### src/rtl/gpu_frontend_multi.sv
// SPI command frontend: captures LSB-first frames and holds background, screen enable and polygon slots.
// Optional FRONTEND_READBACK_EN adds slot readback on miso_out (cmd 0xC0|s).
module gpu_frontend_multi #(
    parameter int unsigned N_POLY  = 4,
    parameter int unsigned X_W     = 7,
    parameter int unsigned Y_W     = 6,
    parameter int unsigned COLOR_W = 6,
    parameter int unsigned DEPTH_W = 3
) (
    input  logic                         clk,
    input  logic                         rst,
    input  logic                         cs_in,
    input  logic                         mosi_in,
    input  logic                         sck_in,
    input  logic                         en_load,
    output logic                         miso_out,
    output logic [COLOR_W-1:0]           bg_color_out,
    output logic                         screen_en_out,
    output logic [N_POLY*COLOR_W-1:0]    poly_color_out,
    output logic [N_POLY*X_W-1:0]        v0_x_out,
    output logic [N_POLY*X_W-1:0]        v1_x_out,
    output logic [N_POLY*X_W-1:0]        v2_x_out,
    output logic [N_POLY*Y_W-1:0]        v0_y_out,
    output logic [N_POLY*Y_W-1:0]        v1_y_out,
    output logic [N_POLY*Y_W-1:0]        v2_y_out,
    output logic [N_POLY*DEPTH_W-1:0]    poly_depth_out,
    output logic [N_POLY-1:0]            poly_enable_out,
    output logic                         cmd_done_out,
    output logic                         cmd_err_out
);

    localparam int unsigned PAY_W   = COLOR_W + 3*X_W + 3*Y_W + DEPTH_W;
    localparam int unsigned FRAME_W = 8 + PAY_W;
    localparam int unsigned CNT_W   = $clog2(FRAME_W + 1);
    localparam int unsigned OFF_V0X = COLOR_W;
    localparam int unsigned OFF_V1X = OFF_V0X + X_W;
    localparam int unsigned OFF_V2X = OFF_V1X + X_W;
    localparam int unsigned OFF_V0Y = OFF_V2X + X_W;
    localparam int unsigned OFF_V1Y = OFF_V0Y + Y_W;
    localparam int unsigned OFF_V2Y = OFF_V1Y + Y_W;
    localparam int unsigned OFF_D   = OFF_V2Y + Y_W;

    typedef enum logic [1:0] {IDLE, SHIFT, COMMIT, DONE} state_t;

    state_t               state_q, state_d;
    logic [2:0]           sck_sync_q;
    logic [1:0]           cs_sync_q, mosi_sync_q;
    logic [CNT_W-1:0]     bit_cnt_q;
    logic [FRAME_W-1:0]   frame_q;

    logic [N_POLY-1:0][COLOR_W-1:0] poly_color_q;
    logic [N_POLY-1:0][X_W-1:0]     v0_x_q, v1_x_q, v2_x_q;
    logic [N_POLY-1:0][Y_W-1:0]     v0_y_q, v1_y_q, v2_y_q;
    logic [N_POLY-1:0][DEPTH_W-1:0] depth_q;
    logic [N_POLY-1:0]              enable_q;
    logic [COLOR_W-1:0]             bg_q;
    logic                           screen_q, done_q, err_q;

    logic                cs_s, mosi_s, rise_en;
    logic [7:0]          cmd_c;
    logic [4:0]          slot_c;
    logic [PAY_W-1:0]    pay_c;
    logic                slot_ok_c;
    logic                wr_c, clr_c, on_c, off_c, bg_c, rd_c, ok_c, err_c;

    // Input synchronisers; cs idles high so it resets to 1
    always_ff @(posedge clk) begin
        if (rst) begin
            sck_sync_q  <= '0;
            cs_sync_q   <= 2'b11;
            mosi_sync_q <= '0;
        end else begin
            sck_sync_q  <= {sck_sync_q[1:0], sck_in};
            cs_sync_q   <= {cs_sync_q[0], cs_in};
            mosi_sync_q <= {mosi_sync_q[0], mosi_in};
        end
    end

    assign cs_s    = cs_sync_q[1];
    assign mosi_s  = mosi_sync_q[1];
    assign rise_en = (sck_sync_q[2:1] == 2'b01) & en_load;

    always_ff @(posedge clk) begin
        if (rst) state_q <= IDLE;
        else     state_q <= state_d;
    end

    always_comb begin
        state_d = state_q;
        case (state_q)
            IDLE:    if (!cs_s) state_d = SHIFT;
            SHIFT: begin
                if (cs_s)
                    state_d = IDLE;
                else if (rise_en && bit_cnt_q == CNT_W'(FRAME_W - 1))
                    state_d = COMMIT;
            end
            COMMIT:  state_d = DONE;
            DONE:    if (cs_s) state_d = IDLE;
            default: state_d = IDLE;
        endcase
    end

    // Frame shifts in from the top so the first bit received ends at bit 0
    always_ff @(posedge clk) begin
        if (rst) begin
            bit_cnt_q <= '0;
            frame_q   <= '0;
        end else if (cs_s && state_q != COMMIT) begin
            bit_cnt_q <= '0;
            frame_q   <= '0;
        end else if (state_q == SHIFT && rise_en) begin
            bit_cnt_q <= bit_cnt_q + CNT_W'(1);
            frame_q   <= {mosi_s, frame_q[FRAME_W-1:1]};
        end
    end

    assign cmd_c     = frame_q[7:0];
    assign slot_c    = cmd_c[4:0];
    assign pay_c     = frame_q[FRAME_W-1:8];
    assign slot_ok_c = {27'd0, slot_c} < N_POLY;

    // Command decode, active only in the COMMIT cycle
    always_comb begin
        wr_c  = 1'b0;
        clr_c = 1'b0;
        on_c  = 1'b0;
        off_c = 1'b0;
        bg_c  = 1'b0;
        rd_c  = 1'b0;
        ok_c  = 1'b0;
        err_c = 1'b0;
        if (state_q == COMMIT) begin
            wr_c  = (cmd_c[7:5] == 3'b100) && slot_ok_c;
            clr_c = (cmd_c[7:5] == 3'b010) && slot_ok_c;
            on_c  = (cmd_c == 8'h21);
            off_c = (cmd_c == 8'h20);
            bg_c  = (cmd_c == 8'h01);
`ifdef FRONTEND_READBACK_EN
            rd_c  = (cmd_c[7:5] == 3'b110) && slot_ok_c;
`endif
            ok_c  = wr_c | clr_c | on_c | off_c | bg_c | rd_c;
            err_c = ~ok_c;
        end
    end

    always_ff @(posedge clk) begin
        if (rst) begin
            poly_color_q <= '0;
            v0_x_q       <= '0;
            v1_x_q       <= '0;
            v2_x_q       <= '0;
            v0_y_q       <= '0;
            v1_y_q       <= '0;
            v2_y_q       <= '0;
            depth_q      <= '0;
            enable_q     <= '0;
            bg_q         <= '0;
            screen_q     <= 1'b0;
            done_q       <= 1'b0;
            err_q        <= 1'b0;
        end else begin
            done_q <= ok_c;
            err_q  <= err_c;
            if (on_c)  screen_q <= 1'b1;
            if (off_c) screen_q <= 1'b0;
            if (bg_c)  bg_q     <= pay_c[COLOR_W-1:0];
            for (int k = 0; k < int'(N_POLY); k++) begin
                if (slot_c == 5'(k)) begin
                    if (wr_c) begin
                        poly_color_q[k] <= pay_c[COLOR_W-1:0];
                        v0_x_q[k]       <= pay_c[OFF_V0X +: X_W];
                        v1_x_q[k]       <= pay_c[OFF_V1X +: X_W];
                        v2_x_q[k]       <= pay_c[OFF_V2X +: X_W];
                        v0_y_q[k]       <= pay_c[OFF_V0Y +: Y_W];
                        v1_y_q[k]       <= pay_c[OFF_V1Y +: Y_W];
                        v2_y_q[k]       <= pay_c[OFF_V2Y +: Y_W];
                        depth_q[k]      <= pay_c[OFF_D +: DEPTH_W];
                        enable_q[k]     <= 1'b1;
                    end else if (clr_c) begin
                        poly_color_q[k] <= '0;
                        v0_x_q[k]       <= '0;
                        v1_x_q[k]       <= '0;
                        v2_x_q[k]       <= '0;
                        v0_y_q[k]       <= '0;
                        v1_y_q[k]       <= '0;
                        v2_y_q[k]       <= '0;
                        depth_q[k]      <= '0;
                        enable_q[k]     <= 1'b0;
                    end
                end
            end
        end
    end

`ifdef FRONTEND_READBACK_EN
    logic [PAY_W-1:0] rd_sh_q, rd_pay_c;
    logic             rd_act_q, rd_skip_q, rd_hit_c, fall;
    logic [7:0]       cmd8_c;

    assign fall   = (sck_sync_q[2:1] == 2'b10);
    assign cmd8_c = {mosi_s, frame_q[FRAME_W-1 -: 7]};
    assign rd_hit_c = (state_q == SHIFT) && !cs_s && rise_en &&
                      (bit_cnt_q == CNT_W'(7)) && (cmd8_c[7:5] == 3'b110) &&
                      ({27'd0, cmd8_c[4:0]} < N_POLY);

    always_comb begin
        rd_pay_c = '0;
        for (int k = 0; k < int'(N_POLY); k++) begin
            if (cmd8_c[4:0] == 5'(k))
                rd_pay_c = {depth_q[k], v2_y_q[k], v1_y_q[k], v0_y_q[k],
                            v2_x_q[k], v1_x_q[k], v0_x_q[k], poly_color_q[k]};
        end
    end

    // The fall right after the loading rise is skipped so payload bit 0 is sampled on the next rise
    always_ff @(posedge clk) begin
        if (rst) begin
            rd_sh_q   <= '0;
            rd_act_q  <= 1'b0;
            rd_skip_q <= 1'b0;
        end else if (state_q == IDLE || (cs_s && state_q != COMMIT)) begin
            rd_sh_q   <= '0;
            rd_act_q  <= 1'b0;
            rd_skip_q <= 1'b0;
        end else if (rd_hit_c) begin
            rd_sh_q   <= rd_pay_c;
            rd_act_q  <= 1'b1;
            rd_skip_q <= 1'b1;
        end else if (rd_act_q && fall) begin
            if (rd_skip_q) rd_skip_q <= 1'b0;
            else           rd_sh_q   <= {1'b0, rd_sh_q[PAY_W-1:1]};
        end
    end

    assign miso_out = rd_act_q & rd_sh_q[0];
`else
    assign miso_out = 1'b0;
`endif

    assign bg_color_out    = bg_q;
    assign screen_en_out   = screen_q;
    assign poly_color_out  = poly_color_q;
    assign v0_x_out        = v0_x_q;
    assign v1_x_out        = v1_x_q;
    assign v2_x_out        = v2_x_q;
    assign v0_y_out        = v0_y_q;
    assign v1_y_out        = v1_y_q;
    assign v2_y_out        = v2_y_q;
    assign poly_depth_out  = depth_q;
    assign poly_enable_out = enable_q;
    assign cmd_done_out    = done_q;
    assign cmd_err_out     = err_q;

endmodule

### config.mk
export PLATFORM = ihp-sg13g2
export DESIGN_NAME = gpu_frontend_multi
export DESIGN_NICKNAME = d
export VERILOG_FILES = /design/src/rtl/gpu_frontend_multi.sv
export SDC_FILE = /design/constraint.sdc
export NUM_CORES = 1
export LEC_CHECK = 0
export ABC_AREA = 1
export BUFFER_PORTS_ARGS = -buffer_cell sg13g2_buf_2
export CORE_ASPECT_RATIO = 1.1
export CORE_UTILIZATION = 55
export DETAILED_ROUTE_END_ITERATION = 16
export GPL_TIMING_DRIVEN = 1
export PLACE_DENSITY_LB_ADDON = 0.3
export REMOVE_ABC_BUFFERS = 1
export SETUP_SLACK_MARGIN = 0.5
export SLEW_MARGIN = 10
export SYNTH_ARGS = -nofsm -noshare
export SYNTH_HDL_FRONTEND = slang
export SYNTH_SLANG_ARGS = --single-unit
### constraint.sdc
create_clock -name clk -period 2.45 [get_ports clk]
set_input_delay 0.49 -clock clk [delete_from_list [all_inputs] [get_ports clk]]
set_output_delay 0.49 -clock clk [all_outputs]
set_load 0.05 [all_outputs]
## Yosys cells after proc, flatten, opt, wreduce, memory -nomap -nowiden

Cells that the tools add are included.

| storage, ports and cells | value |
|---|---|
| register bits after elaboration | 276 |
| logic and storage cells | 111 |

| cells by class | value |
|---|---|
| $add $sub $neg | 1 |
| magnitude comparators | 1 |
| equality and inequality tests | 17 |
| multiplexer cells | 23 |
| bitwise logic cells | 7 |
| reduce and logical (&&, ||, !) cells | 16 |

Operator list:

| cell | number |
|---|---|
| $mux 6 | 5 |
| $mux 7 | 4 |
| $eq 8x6->1 const B | 2 |
| $eq 5x2->1 const B | 2 |
| $eq 8x1->1 const B | 1 |
| $mux 2 | 4 |
| $pmux 2 s4 | 1 |
| $reduce_and 2->1 | 4 |
| $mux 1 | 7 |
| $add 6x1->6 const B | 1 |
| $eq 6x6->1 const B | 1 |
| $mux 3 | 2 |
| $ne 2x2->1 const B | 3 |
| $reduce_or 2->1 | 3 |
| $eq 5x1->1 const B | 1 |
| $logic_and 1x1->1 | 5 |
| $logic_not 5->1 | 1 |
| $lt 5x3->1 const B | 1 |
| $eq 2x1->1 const B | 2 |
| $eq 2x2->1 const B | 2 |
| $or 1x1->1 | 4 |
| $eq 3x2->1 const B | 1 |
| $eq 3x3->1 const B | 1 |
| $ne 3x3->1 const B | 1 |
| other kinds (5) | 6 |

## Longest topological paths before layout

Gate-level depths: netlist of the first run.

| depth | value |
|---|---|
| depth in word-level cells | 7 |
| depth in mapped cells | 11 |
| gate-level depth less buffers | 8 |

## Worst setup path before layout of the first run

OpenSTA, ideal clock, no wires.

| path | value |
|---|---|
| path type | input port to flip-flop |
| start point | input port en_load |
| end point | register frame_q[10] |
| setup time | 0.126 ns |
| arrival | 1.178 ns |
| data required time | 2.324 ns |
| path slack | 1.145 ns |
| stages | 6 |
| path through | nand3_1 nor2_1 buf_1 buf_1 buf_1 a21oi_1 |

| on the way | value |
|---|---|
| longest elaborated chain between the ends | 2 |

RTL lines:

| element | line | RTL |
|---|---|---|
| from (decl) | 15 | `input logic en_load,` |
| $and 1x1->1 | 81 | `assign rise_en = (sck_sync_q[2:1] == 2'b01) & en_load;` |
| $logic_and 1x1->1 | 112 | `end else if (state_q == SHIFT && rise_en) begin` |
| to (signal assigned) | 114 | `frame_q <= {mosi_s, frame_q[FRAME_W-1:1]};` |
| to (decl) | 49 | `logic [FRAME_W-1:0] frame_q;` |

No other way between the ends.
A chain may end at the register's enable or synchronous reset.

## Worst setup path in the final report of the first run

| path | value |
|---|---|
| start point | register frame_q[2] |
| end point | register v2_x_q, in the netlist v2_x_out[9] |

| on the way | value |
|---|---|
| longest elaborated chain between the ends | 5 |
| elaborated cells on any way between the ends | 9 |
| classes of those cells | 1 x order compare; 1 x eq/ne; 3 x mux; 4 x reduce/logical |

RTL lines:

| element | line | RTL |
|---|---|---|
| $lt 5x3->1 | 121 | `assign slot_ok_c = {27'd0, slot_c} < N_POLY;` |
| $logic_and 1x1->1, on equally long branches | 134, 135 |  |
| $mux 1 | 133 | `if (state_q == COMMIT) begin` |
| $reduce_bool 2->1 (no source line) | - |  |
| $reduce_and 2->1 (no source line) | - |  |
| to (signal, indexed assignment) | 174 | `v2_x_q[k] <= pay_c[OFF_V2X +: X_W];` |
| to (decl) | 52 | `logic [N_POLY-1:0][X_W-1:0] v0_x_q, v1_x_q, v2_x_q;` |

Parallel ways exist; a longest one is shown, timed or not.

==> results.py, run 1 <==
metrics = {
    "die": {
        "tapCellCount": 0,
        "num_rows": 57,
        "start_util_pct": 56.1,
        "fp.dieH_um": 255,
        "num_io_pins": 212,
        "dieArea_um2": 59700,
        "coreArea_um2": 42900,
        "die_w_um": 235,
    },
    "yosys": {
        "syn_avg_cell_area_um2": 15.2,
        "synth_seq_area_share_pct": 56.1,
        "ys_ff_latch": 276,
        "syn_area_um2": 24100,
        "ys_types": 27,
        "syn_inst": 1583,
        "ys_warn_count": 1,
    },
    "cells_and_area": {
        "final_area_um2": 30200,
        "multi_input_area_um2": 8650,
        "antenna_cells": 0,
        "layout_commonest_cell": "nand2_1",
        "area_growth_pct": 25.4,
        "fill_cells": 2118,
        "layout.nets": 2174,
        "seq_area_um2": 13500,
        "drive_gt1_share_pct": 12.7,
        "mostFrequentLayoutCells": "nand2_1 (293), dfrbpq_1 (276), tiehi (276), buf_2 (215), nand3_1 (178)",
    },
    "cts": {
        "clk_latency_ns": 0.31,
        "cts-htree-levels": 3,
        "cts_buffers": 44,
        "cts_buffer_depth": 3,
        "cts_tree": "done",
        "cts.sinks": 276,
        "clk_pin_slew_ns": 0.03,
        "ctsResizeCount": 0,
        "cts_setup_buffers": 0,
        "postCtsHoldBufs": 0,
        "cts-root-buf": "buf_8",
    },
    "global_route": {
        "grt_pass1_vias": 11400,
        "antenna_found_initial": 0,
        "grt.total_usage_pct": 11.0,
        "grt_pass1_wl_um": 77900,
        "overflow": 0,
        "grt_max_degree": 9,
    },
    "power": {
        "vdd_ir_drop_max_mv": 13.2,
        "power_w": 0.0102,
        "p_leak_nw": 955,
        "p_per_area_nw_per_um2": 339,
    },
    "detailed_routing": {
        "wire_per_inst_um": 23.0,
        "wl_um": 50000,
        "drc_errors": 0,
        "drt_iter0_drc": 674,
        "num_vias": 11200,
        "antenna_left": 0,
        "dr.pass1.iters": 4,
        "vias_per_cell": 5.18,
    },
    "sta": {
        "hold_viol": 0,
        "rsz0062_at_grt": "no",
        "period_needed_ns": 1.78,
        "worst_pin_slew_ns": 0.436,
        "period_share_pct": 72.6,
        "drv_fanout": 0,
        "timing.slew.headroom_pct": 82.6,
        "setup_viol": 0,
        "max_freq_ghz": 0.562,
        "fin_skew_ns": 0.00930,
        "maxSlewViolCount": 0,
    },
    "worst_setup_path": {
        "reg2regPathDepth": 9,
        "worst_path_most_repeated_cell": "buf_1",
        "cp_num_cells": 9,
        "cp_top_family": "simple AND/OR/NAND/NOR gates",
        "start_kind": "register",
        "critPathMaxStageDelay_ns": 0.24,
        "crit_chain": "nor2_1 > nand3_1 > nor2b_2 > buf_1 > nand2_1 > buf_2 > buf_1 > nand2b_1 > nor2b_1",
        "cp.arrival_ns": 1.95,
        "cp.required_ns": 2.62,
        "worstPathMaxFanout": 8,
        "worst-setup-path-type": "register to register",
        "crit_slowest_cell": "nand2_1",
        "critPathCaptureType": "register",
        "critPathBufInv": 3,
    },
    "min_path": {
        "min_path_type": "register to register",
        "hold_depth": 1,
    },
    "flow_run": {
        "max_cap_viol_count": 0,
    },
    "outcome": {
        "outcome": "completed",
    },
    "place": {
        "place.gp.congestion": 0.515,
        "dpl_cell_area_um2": 28200,
        "hpwl_um": 38600,
        "port_buffers": 210,
    },
}
[power breakdown]
part	switching, W	total [W]	internal, W
clock network	0.00135	0.00398	0.00264
registers	0.00000141	0.00611	0.00611
logic	0.000115	0.000147	0.0000320
total	0.00146	0.0102	0.00877
[synth_stat cells]
cell type | instances | area, um2
buf_4 | 13 | 189
a21oi_1 | 72 | 653
inv_1 | 149 | 811
a21o_1 | 1 | 12.7
nor2b_1 | 137 | 1240
buf_1 | 61 | 443
o21ai_1 | 57 | 517
nand2b_1 | 120 | 1090
nor4_1 | 1 | 10.9
nor3_1 | 5 | 45.4
buf_8 | 5 | 118
nor2b_2 | 1 | 12.7
and2_1 | 2 | 18.1
buf_2 | 38 | 345
xnor2_1 | 1 | 14.5
nor2_2 | 2 | 21.8
nand3_1 | 178 | 1610
inv_2 | 1 | 7.26
dfrbpq_1 | 276 | 13500
xor2_1 | 1 | 14.5
nand2_1 | 293 | 2130
nand4_1 | 6 | 65.3
tiehi | 1 | 7.26
tielo | 1 | 7.26
nand2_2 | 3 | 32.7
and3_1 | 1 | 12.7
nor2_1 | 157 | 1140
[metrics by stage]
stage	setup TNS (ns)	util, %	std cells	setup slack (ns)	hold WS, ns
after floorplan	-213.83	-	1741	-1.24	0.243
after global placement	0	65.6	2122	0.727	0.251
after detailed placement	0	65.6	2122	0.634	0.258
after CTS	0	70.4	2172	0.656	0.265
after global routing	0	70.4	2172	0.505	0.275
final	0	70.4	2172	0.671	0.263
[cells by family after synthesis]
| family | count (synthesis) | share of synthesized area (%) |
|---|---|---|
| DFF | 276 | 56.1 |
| buffers and inverters | 267 | 7.94 |
| and+or+nand+nor | 906 | 30.8 |
| xor gates and xnor gates | 2 | 0.121 |
| AOI/OAI and AO/OA | 130 | 4.91 |
| other | 2 | 0.0603 |
[final cells by class]
class	count	area share [%]
Clock buffer	49	6.71
Clock inverter	1	0.0360
Inverter	150	2.71
Multi-Input combinational cell	1038	28.6
Sequential cell	276	44.8
Tie cell	277	6.66
Timing Repair Buffer	381	10.5
[state kept, by name, summed over array words and instances, names as in the netlist, 4 cells and up]
signal	count
poly_depth_out	12
v0_x_out	28
frame_q	56
poly_enable_out	4
bit_cnt_q	6
bg_color_out	6
poly_color_out	24
v1_x_out	28
v2_x_out	28
v0_y_out	24
v2_y_out	24
v1_y_out	24
[routing by layer]
layer   routed length, um  vias up  GRT usage (%)
Metal5                  0        -              0
Metal4               1270        0         0.0937
Metal3              21600      196           16.8
Metal2              27200     5002           28.1
Metal1                  -     6050              -
[worst paths after layout]
check / from / end / slack, ns
min: sck_sync_q[0]$_SDFF_PP0_ / sck_sync_q[1]$_SDFF_PP0_ / 0.26
max: frame_q[2]$_SDFFE_PP0P_ / v2_x_out[9]$_SDFFE_PP0P_ / 0.67
min reg2reg: sck_sync_q[0]$_SDFF_PP0_ / sck_sync_q[1]$_SDFF_PP0_ / 0.26
max reg2reg: frame_q[2]$_SDFFE_PP0P_ / v2_x_out[9]$_SDFFE_PP0P_ / 0.67
(Power assumes the default switching activity.)
==> inputs of run 2 (changes only) <==
==> constraint.sdc (replaced) <==
create_clock -name clk -period 1.8 [get_ports clk]
set_input_delay 0.36 -clock clk [delete_from_list [all_inputs] [get_ports clk]]
set_output_delay 0.36 -clock clk [all_outputs]
set_load 0.05 [all_outputs]
==> results.py, run 2 (same netlist as run 1, synthesis figures left out) <==
metrics = {
    "outcome": {
        "outcome": "completed",
    },
    "sta": {
        "setup_viol": 0,
        "worst_pin_slew_ns": 0.202,
        "max_freq_ghz": 0.760,
        "period_share_pct": 73.1,
        "fin_skew_ns": 0.00838,
        "timing.slew.headroom_pct": 91.9,
        "maxSlewViolCount": 0,
        "whs_ns": 0.208,
        "rsz0062_at_grt": "yes",
        "hold_viol": 0,
        "period_needed_ns": 1.32,
        "drv_fanout": 0,
    },
    "detailed_routing": {
        "drc_errors": 0,
        "wl_um": 52500,
        "dr.pass1.iters": 4,
        "vias_per_cell": 5.25,
        "wire_per_inst_um": 23.3,
        "drt_iter0_drc": 691,
        "num_vias": 11800,
        "antenna_left": 0,
    },
    "cts": {
        "clk_pin_slew_ns": 0.03,
        "cts_buffers": 44,
        "cts_tree": "done",
        "cts_buffer_depth": 3,
        "cts-root-buf": "buf_8",
        "clk_latency_ns": 0.31,
        "cts.sinks": 276,
        "cts-htree-levels": 3,
    },
    "worst_setup_path": {
        "worstPathMaxFanout": 7,
        "critPathMaxStageDelay_ns": 0.19,
        "crit_chain": "buf_1 > inv_2 > nand2_1 > nor2_2 > buf_8 > buf_1 > nand3_1 > buf_2 > inv_1 > nor2_1 > nor2_1",
        "crit_slowest_cell": "dfrbpq_2",
        "critPathCaptureType": "register",
        "start_kind": "register",
        "cp.arrival_ns": 1.50,
        "cp.required_ns": 1.98,
        "worst-setup-path-type": "register to register",
    },
    "cells_and_area": {
        "fill_cells": 1926,
        "layout.nets": 2250,
        "seq_area_um2": 13500,
        "largest_register_ffs": 56,
        "fin_cells": 2248,
        "top_register": "frame_q",
        "multi_input_area_um2": 8750,
        "final_area_um2": 31900,
        "drive_gt1_share_pct": 19.4,
        "antenna_cells": 0,
        "mostFrequentLayoutCells": "nand2_1 (282), tiehi (276), dfrbpq_1 (272), buf_2 (264), nand3_1 (178)",
        "layout_commonest_cell": "nand2_1",
        "area_growth_pct": 32.6,
    },
    "die": {
        "num_rows": 57,
        "dieArea_um2": 59700,
        "tapCellCount": 0,
        "num_io_pins": 212,
        "fp.dieH_um": 255,
        "coreArea_um2": 42900,
        "die_w_um": 235,
        "start_util_pct": 56.1,
    },
    "place": {
        "place.gp.congestion": 0.512,
        "dpl.cell_count": 2143,
        "dpl_cell_area_um2": 28400,
        "hpwl_um": 38700,
        "port_buffers": 210,
    },
    "flow_run": {
        "max_cap_viol_count": 0,
    },
    "global_route": {
        "grt_max_degree": 9,
        "grt_pass1_wl_um": 78900,
        "grt.total_usage_pct": 11.1,
        "overflow": 0,
        "grt_pass1_vias": 11700,
        "antenna_found_initial": 0,
    },
    "power": {
        "p_per_area_nw_per_um2": 436,
        "p_leak_nw": 907,
        "vdd_ir_drop_max_mv": 9.86,
    },
    "min_path": {
        "min_path_type": "input pin to register",
    },
}
run 2: cell types whose count changed in the layout (fill, tap and decap cells not counted), sizes merged:
cell and delta:
buf +76
run 2: final timing paths:
| check | startpoint | to | slack, ns | depth (start not counted) |
|---|---|---|---|---|
| hold reg to reg | cs_sync_q[0]$_SDFF_PP1_ | cs_sync_q[1]$_SDFF_PP1_ | 0.27 | 1 |
| setup / recovery | frame_q[6]$_SDFFE_PP0P_ | poly_depth_out[5]$_SDFFE_PP0P_ | 0.48 | 11 |
| hold / removal | mosi_in | mosi_sync_q[0]$_SDFF_PP0_ | 0.21 | 2 |
| setup reg to reg | frame_q[6]$_SDFFE_PP0P_ | poly_depth_out[5]$_SDFFE_PP0P_ | 0.48 | 11 |
run 2: area by class of cell:
cell class,instances,share of cell area [%]
sequential,276,42.3
multi-input combinational,1038,27.4
timing repair buffer,457,15.0
clock buffer,49,6.34
tie,277,6.29
inverter,150,2.57
clock inverter,1,0.0341
run 2: report_power, final:
part / switching (W) / internal [W]
combinational: 0.000161 / 0.0000480
clock: 0.00182 / 0.00359
sequential: 0.00000220 / 0.00831
run 2: metrics by stage:
| step | setup slack [ns] | power (W) | setup TNS [ns] | utilization, % |
|---|---|---|---|---|
| 5_1_grt | 0.396 | 0.0142 | 0 | 74.4 |
| 4_1_cts | 0.493 | 0.0139 | 0 | 72.0 |
| 6_report | 0.484 | 0.0139 | 0 | 74.4 |
| 3_3_place_gp | 0.225 | 0.00857 | 0 | 66.1 |
| 2_1_floorplan | -1.82 | 0.00855 | -375.28 | - |
| 3_5_place_dp | 0.171 | 0.00857 | 0 | 66.1 |
run 2: critical path, delay by kind of cell, from the launching register on:
kind,cells,cell delay (ns)
DFF,1,0.19
buffers and inverters,6,0.58
and+or+nand+nor,5,0.43
run 2: timing repair:
item | 4_1_cts | 5_1_grt
endpoints found under the setup margin | 236 | 220
pin swaps | 14 | 26
setup buffers | 28 | 27
hold buffers | 0 | 0
gates resized for setup | 60 | 127
run 2: metal layers:
layer | wire length (um) | GRT usage, % | up-vias
Metal1 | - | - | 6194
Metal2 | 28600 | 28.0 | 5306
Metal3 | 22300 | 17.3 | 289
Metal4 | 1550 | 0.0288 | 7
Metal5 | 35 | 0 | -
